`src/rtl/dist_fifo32.sv`:
```
// ---------------------------------------------------------------------------
// dist_fifo32 : 32-deep LUT-RAM FIFO with registered FWFT output stage.
// Optional DIST_FIFO32_LEVEL_EN adds registered O_LEVEL occupancy port.
// Revision 1.0
// ---------------------------------------------------------------------------
`default_nettype none

module dist_fifo32 #(
  parameter int WIDTH = 8
) (
  input  logic             CLK,
  input  logic             RST,
  input  logic             I_WE,
  input  logic [WIDTH-1:0] I_DATA,
  output logic             O_FULL,
  output logic             O_VALID,
  output logic [WIDTH-1:0] O_DATA,
  input  logic             O_READY
`ifdef DIST_FIFO32_LEVEL_EN
  ,output logic [5:0]      O_LEVEL
`endif
);

  typedef enum logic [0:0] {
    ST_EMPTY   = 1'b0,
    ST_FULLREG = 1'b1
  } out_state_t;

  logic [WIDTH-1:0] mem_q [32];
  logic [4:0]       wr_ptr_q, wr_ptr_d;
  logic [4:0]       rd_ptr_q, rd_ptr_d;
  logic [5:0]       ram_cnt_q, ram_cnt_d;
  logic [WIDTH-1:0] data_q, data_d;
  out_state_t       state_q, state_d;
  logic             wr_acc;
  logic             load;

  assign O_FULL  = (ram_cnt_q == 6'd32);
  assign O_VALID = (state_q == ST_FULLREG);
  assign O_DATA  = data_q;

  // Full is judged on registered count only: a same-cycle pop never frees a slot for a write.
  assign wr_acc = I_WE && !O_FULL;
  assign load   = (ram_cnt_q != 6'd0) && (!O_VALID || O_READY);

  always_ff @(posedge CLK) begin
    if (!RST && wr_acc) begin
      mem_q[wr_ptr_q] <= I_DATA;
    end
  end

  always_comb begin
    state_d   = state_q;
    data_d    = data_q;
    wr_ptr_d  = wr_ptr_q;
    rd_ptr_d  = rd_ptr_q;
    ram_cnt_d = ram_cnt_q + {5'd0, wr_acc} - {5'd0, load};
    if (wr_acc) begin
      wr_ptr_d = wr_ptr_q + 5'd1;
    end
    if (load) begin
      data_d   = mem_q[rd_ptr_q];
      rd_ptr_d = rd_ptr_q + 5'd1;
    end
    case (state_q)
      ST_EMPTY: begin
        if (load) begin
          state_d = ST_FULLREG;
        end
      end
      ST_FULLREG: begin
        if (O_READY && !load) begin
          state_d = ST_EMPTY;
        end
      end
      default: state_d = ST_EMPTY;
    endcase
  end

  always_ff @(posedge CLK) begin
    if (RST) begin
      state_q   <= ST_EMPTY;
      data_q    <= '0;
      wr_ptr_q  <= 5'd0;
      rd_ptr_q  <= 5'd0;
      ram_cnt_q <= 6'd0;
    end else begin
      state_q   <= state_d;
      data_q    <= data_d;
      wr_ptr_q  <= wr_ptr_d;
      rd_ptr_q  <= rd_ptr_d;
      ram_cnt_q <= ram_cnt_d;
    end
  end

`ifdef DIST_FIFO32_LEVEL_EN
  logic [5:0] level_q;
  logic [5:0] level_d;

  assign level_d = ram_cnt_d + {5'd0, (state_d == ST_FULLREG)};
  assign O_LEVEL = level_q;

  always_ff @(posedge CLK) begin
    if (RST) begin
      level_q <= 6'd0;
    end else begin
      level_q <= level_d;
    end
  end
`endif

endmodule

`default_nettype wire

```
`config.mk`:
```
export PLATFORM = ihp-sg13g2
export DESIGN_NAME = dist_fifo32
export DESIGN_NICKNAME = d
export VERILOG_FILES = /design/src/rtl/dist_fifo32.sv
export SDC_FILE = /design/constraint.sdc
export NUM_CORES = 1
export LEC_CHECK = 0
export ABC_AREA = 1
export BUFFER_PORTS_ARGS = -buffer_cell sg13g2_buf_2
export CORE_MARGIN = 25
export CORE_UTILIZATION = 47
export CTS_BUF_LIST = sg13g2_buf_8
export DETAILED_ROUTE_END_ITERATION = 6
export PLACE_DENSITY = 0.65
export SKIP_LAST_GASP = 1
export SLEW_MARGIN = 20
export SYNTH_ARGS = -nofsm -noshare
export SYNTH_HDL_FRONTEND = slang
export SYNTH_SLANG_ARGS = --single-unit
```
`constraint.sdc`:
```
create_clock -name CLK -period 1.75 [get_ports CLK]
set_clock_uncertainty 0.2 [all_clocks]
set_input_delay 0.2625 -clock CLK [delete_from_list [all_inputs] [get_ports CLK]]
set_output_delay 0.2625 -clock CLK [all_outputs]
set_load 0.02 [all_outputs]
```
* Word-level counts from Yosys, hierarchy flattened *
Memories as Yosys holds them, arrays and structs flattened. A register that Yosys moved wholly into a read port is not among the register bits.
Index checks and enable logic that the tools add are counted.

storage, ports and cells
  register bits = 17
  latch bits = 0
  RAM bits = 256
  memory bits (read-only) = 0
  input port bits = 12
  output and inout bits = 10
  logic and storage cells = 26
  memories = 1

operators by class
  add/subtract/negate cells = 4
  $mul = 0
  divide/modulo/power cells = 0
  magnitude comparators = 0
  equal/unequal tests = 1
  shifts and indexed selects = 0
  muxes and demuxes = 5
  bitwise gates (word level) = 1
  reductions and logical operators = 10

memory list
  memory  depth  width  rd ports  clocked after Yosys merged registers in  wr ports  RTL line  source
  mem_q   32     8      1         1                                        1         29        logic [WIDTH-1:0] mem_q [32];

operators by type and width
  operator                                     number
  adder 5 x 1 -> 5 bit, second input constant  2
  adder 6 x 1 -> 6 bit                         1
  equality test 6 bit, second input constant   1
  nonzero test 6 bit                           1
  subtractor 6 x 1 -> 6 bit                    1
  logical AND 1 bit                            4
  logical NOT 1 bit                            4
  two-way mux 1 bit                            4
  one-hot mux 1 bit (2 select lines)           1
  logical OR 1 bit                             1
  inverter 1 bit                               1

* Logic depth before layout (Yosys ltp) *
  word-level depth = 7
  mapped depth = 15

* Worst setup path before layout *
Ideal clock, no wire load.

  kind = input to register
  from = input port O_READY
  to = register ram_cnt_q[4]
  library setup time = 0.118 ns
  arrival = 1.102 ns
  required time = 1.432 ns
  slack = 0.330 ns
  cell stages on the path = 11
  cells stage by stage = nand2b_1 nor2b_2 buf_8 nand3_1 nand2_2 nand2_2 nand2_2 nand3_1 nand2_1 nand2b_2 nor2b_2

between the ends
  word-level cells in the longest chain between the ends = 3

RTL lines
  element                    RTL line  source
  from (decl)                18        input logic O_READY
  logical OR 1 bit           44        assign load = (ram_cnt_q != 6'd0) && (!O_VALID || O_READY);
  logical AND 1 bit          44
  subtractor 6 x 1 -> 6 bit  57        ram_cnt_d = ram_cnt_q + {5'd0, wr_acc} - {5'd0, load};
  to (signal assigned)       92        ram_cnt_q <= ram_cnt_d;
  to (decl)                  32        logic [5:0] ram_cnt_q, ram_cnt_d;

No other way between the ends.
A chain may end at the register's enable or synchronous reset.

==> summary.txt <==
Placement
  – I/O Buffers: 21
  – HPWL after detailed placement: 39.6 mm
  – Post-place setup slack: 0.0109 ns
  – Placement Cell Area: 0.0273 mm²
  – GP Congestion: 0.497
  – Placed cell count: 1885

CTS
  – Clock Pin Slew Worst Setup and Hold Paths: 0.03 ns
  – CTS Root Buffer Type: buf_8
  – CTS sink cnt: 281
  – Num CTS Buffers: 45
  – Clock Latency Late Sink: 0.29 ns
  – TritonCTS clock tree: done
  – Longest Clk Path Bufs: 3
  – H-tree depth: 3

Pwr
  – Leakage power: 1510 nW
  – Internal power: 12.6 mW
  – Peak supply drop: 10.3 mV
  – Power per Cell Area: 584 mW/mm²
  – Combinational fraction of design power: 20.6%
  – Flop pwr share: 57.1%
  – Sw frac: 24.3%
  – Switching power: 4.05 mW
  – Clk pwr share: 22.3%

Setup path
  – Reg-to-Reg Start: rd_ptr_q[1]
  – CP Capture Type: flop
  – Critical Path AT: 1.61 ns
  – Reg2Reg Depth: 11
  – Critical Path Fanout Max: 8
  – Startpoint types: flop
  – Critical path class: reg -> reg
  – Worst Path Required: 1.71 ns
  – R2R setup slack: 0.10 ns
  – Reg-to-Reg End: O_DATA[1]

STA
  – FMAX: 607 MHz
  – Slew Limit Fails: 0
  – Least-Margin Pin Slew: 0.363 ns
  – RSZ-0062 raised after global routing: false
  – Max-fanout violation count: 0
  – Final period utilization: 94.2%
  – Final setup fails: 0
  – Slew Limit Headroom: 85.5%
  – Setup TNS: 0 ns
  – Period minus WS final: 1.65 ns
  – Final setup margin: 0.102 ns
  – Final Hold Vio Count: 0

Worst hold path
  – Hold Path End: wr_ptr_q[0]
  – Hold_sp: I_WE
  – Hold crit path type: in -> reg
  – Hold path depth: 4

Detailed routing
  – Via/cell ratio: 5.85
  – First-pass DRT Iterations: 5
  – WL final: 51.7 mm
  – First DRT Iteration DRCs: 705
  – DR vias: 11.3k
  – ANT nets after route: 0
  – DRC violation count after routing: 0
  – Wirelength per Cell: 26.6 µm

Global routing
  – Initial antenna violation count: 0
  – Largest net degree at the start of global routing: 9
  – Gr usage total: 8.76%
  – Vias in the first global route: 11.1k
  – Grt total ovfl: 0
  – First-pass GRT wire length: 78.3 mm

Synth
  – Cell taking the most area after synthesis: dfrbpq_1
  – Most used DFF post-synth: dfrbpq_1
  – #FFs+latches synth: 281
  – Seq/Total Area, Yosys: 56.5%
  – Post-synth top area share: 56.5%
  – Syn. warnings: 1
  – Netlist cell types: 31
  – Most common cell in the netlist: nand2_1
  – Mapped cell area: 0.0244 mm²
  – Post-Syn Area per Cell: 16.3 µm²
  – Most frequent cells after synthesis: nand2_1, dfrbpq_1, o21ai_1
  – Syn Inst Count: 1497
  – Synth area leaders: dfrbpq_1, o21ai_1, nand2_1

Floorplan
  – Initial cell density of the core: 48.1%
  – Die width: 278 µm
  – Tap cells: 0
  – Die footprint: 0.0771 mm²
  – Core outline area: 0.0506 mm²
  – Num rows: 59
  – Die height: 278 µm
  – I/O pins: 22

Cells and area
  – Final instance area: 0.0285 mm²
  – P&R area growth vs syn: 17.1%
  – FILL cells: 2812
  – Diode count: 0
  – Finished Layout Cells: 1940
  – Fin nets: 1948
  – Layout cell share with drive strength beyond 1: 9.85%

Status
  – Status: finished, final reports clean

Job
  – Max-cap violations: 0
==> layout by cell type (no fill, tap or decap), types with 8 or more instances in the layout <==
master    Yosys  routed
nand2_1     307     307
tiehi         1     281
dfrbpq_1    281     280
o21ai_1     278     278
buf_1        53     151
nand3_1     124     124
nand2b_1    105     105
a21oi_1      85      85
buf_8         5      59
buf_2        51      53
nand2_2      40      40
nor2_1       32      32
a22oi_1      29      29
inv_1        28      28
nor3_1       27      27
buf_4         8      12
nor3_2        9       9
nor2b_1       8       8
==> cells by family after synthesis <==
logic type | share of synthesized area [%]
AO/OA/AOI/OAI | 14.9
multiplexers | 0.149
AND/OR/NAND/NOR | 22.9
flip-flops | 56.5
other | 0.0298
XOR/XNOR | 0.238
buffers and inverters | 5.23
==> registers in the layout, indices dropped and copies added (netlist names) <==
name	cells
rd_ptr_q	5
ram_cnt_q	6
O_DATA	8
mem_q	256
O_VALID	1
wr_ptr_q	5
==> through the flow <==
step / hold WS (ns) / total power, mW / utilization (%)
2_1_floorplan: 0.0657 / 11.7 / -
3_3_place_gp: 0.0747 / 12.9 / 53.8
3_5_place_dp: 0.0787 / 13.0 / 53.8
4_1_cts: 0.0322 / 16.6 / 56.2
5_1_grt: 0.0334 / 17.3 / 56.3
6_report: 0.0583 / 16.7 / 56.3
==> critical path, cell delays in order (launching register included) <==
cell and delay [ns]:
dfrbpq_1 0.22, inv_2 0.04, nor2_1 0.11, buf_8 0.13, buf_2 0.14, buf_2 0.16
a21oi_1 0.09, nand3_1 0.07, nand3_1 0.15, nand3_1 0.09, nand2_1 0.06, a21oi_1 0.06
==> layout make-up <==
cell class | instances | area (µm²) | area share (%)
sequential | 281 | 13800 | 48.3
multi-input combinational | 1065 | 9320 | 32.7
tie | 281 | 2040 | 7.15
timing repair buffer | 229 | 2040 | 7.14
clock buffer | 49 | 1160 | 4.05
inverter | 33 | 192 | 0.674
clock inverter | 2 | 18.1 | 0.0636
==> worst max path at each step <==
stage / from / endpoint / slack (ns) / cells after the start
2_1_floorplan: O_READY / ram_cnt_q[4] / 0.33 / 11
3_3_place_gp: rd_ptr_q[0] / O_DATA[4] / 0.07 / 10
3_5_place_dp: rd_ptr_q[0] / O_DATA[5] / 0.01 / 11
4_1_cts: rd_ptr_q[0] / O_DATA[5] / 0.08 / 11
5_1_grt: ram_cnt_q[2] / mem_q[8][5] / 0.001 / 9
6_report: rd_ptr_q[1] / O_DATA[1] / 0.10 / 11
==> layer usage <==
layer | vias up | GRT usage, % | wire length (µm)
Metal2 | 5176 | 21.1 | 26200
Metal1 | 5867 | - | -
Metal4 | 10 | 0.262 | 2130
Metal3 | 289 | 14.4 | 23400
Metal5 | - | 0 | 44
==> power groups by stage <==
stage          logic [mW]  clock network [mW]  registers [mW]
6_report             3.42                3.72            9.52
3_3_place_gp         3.32                   0            9.60
5_1_grt              3.81                3.98            9.55
3_5_place_dp         3.35                   0            9.61
2_1_floorplan        2.20                   0            9.54
4_1_cts              3.37                3.75            9.52
==> what timing repair did <==
action,CTS,global route
hold buffers,3,0
setup buffers,0,1
setup endpoints to repair,1,17
resized for setup,1,10
hold endpoints to repair,5,0
pin swaps,0,1
No activity file was read; power rests on OpenSTA's default activity.
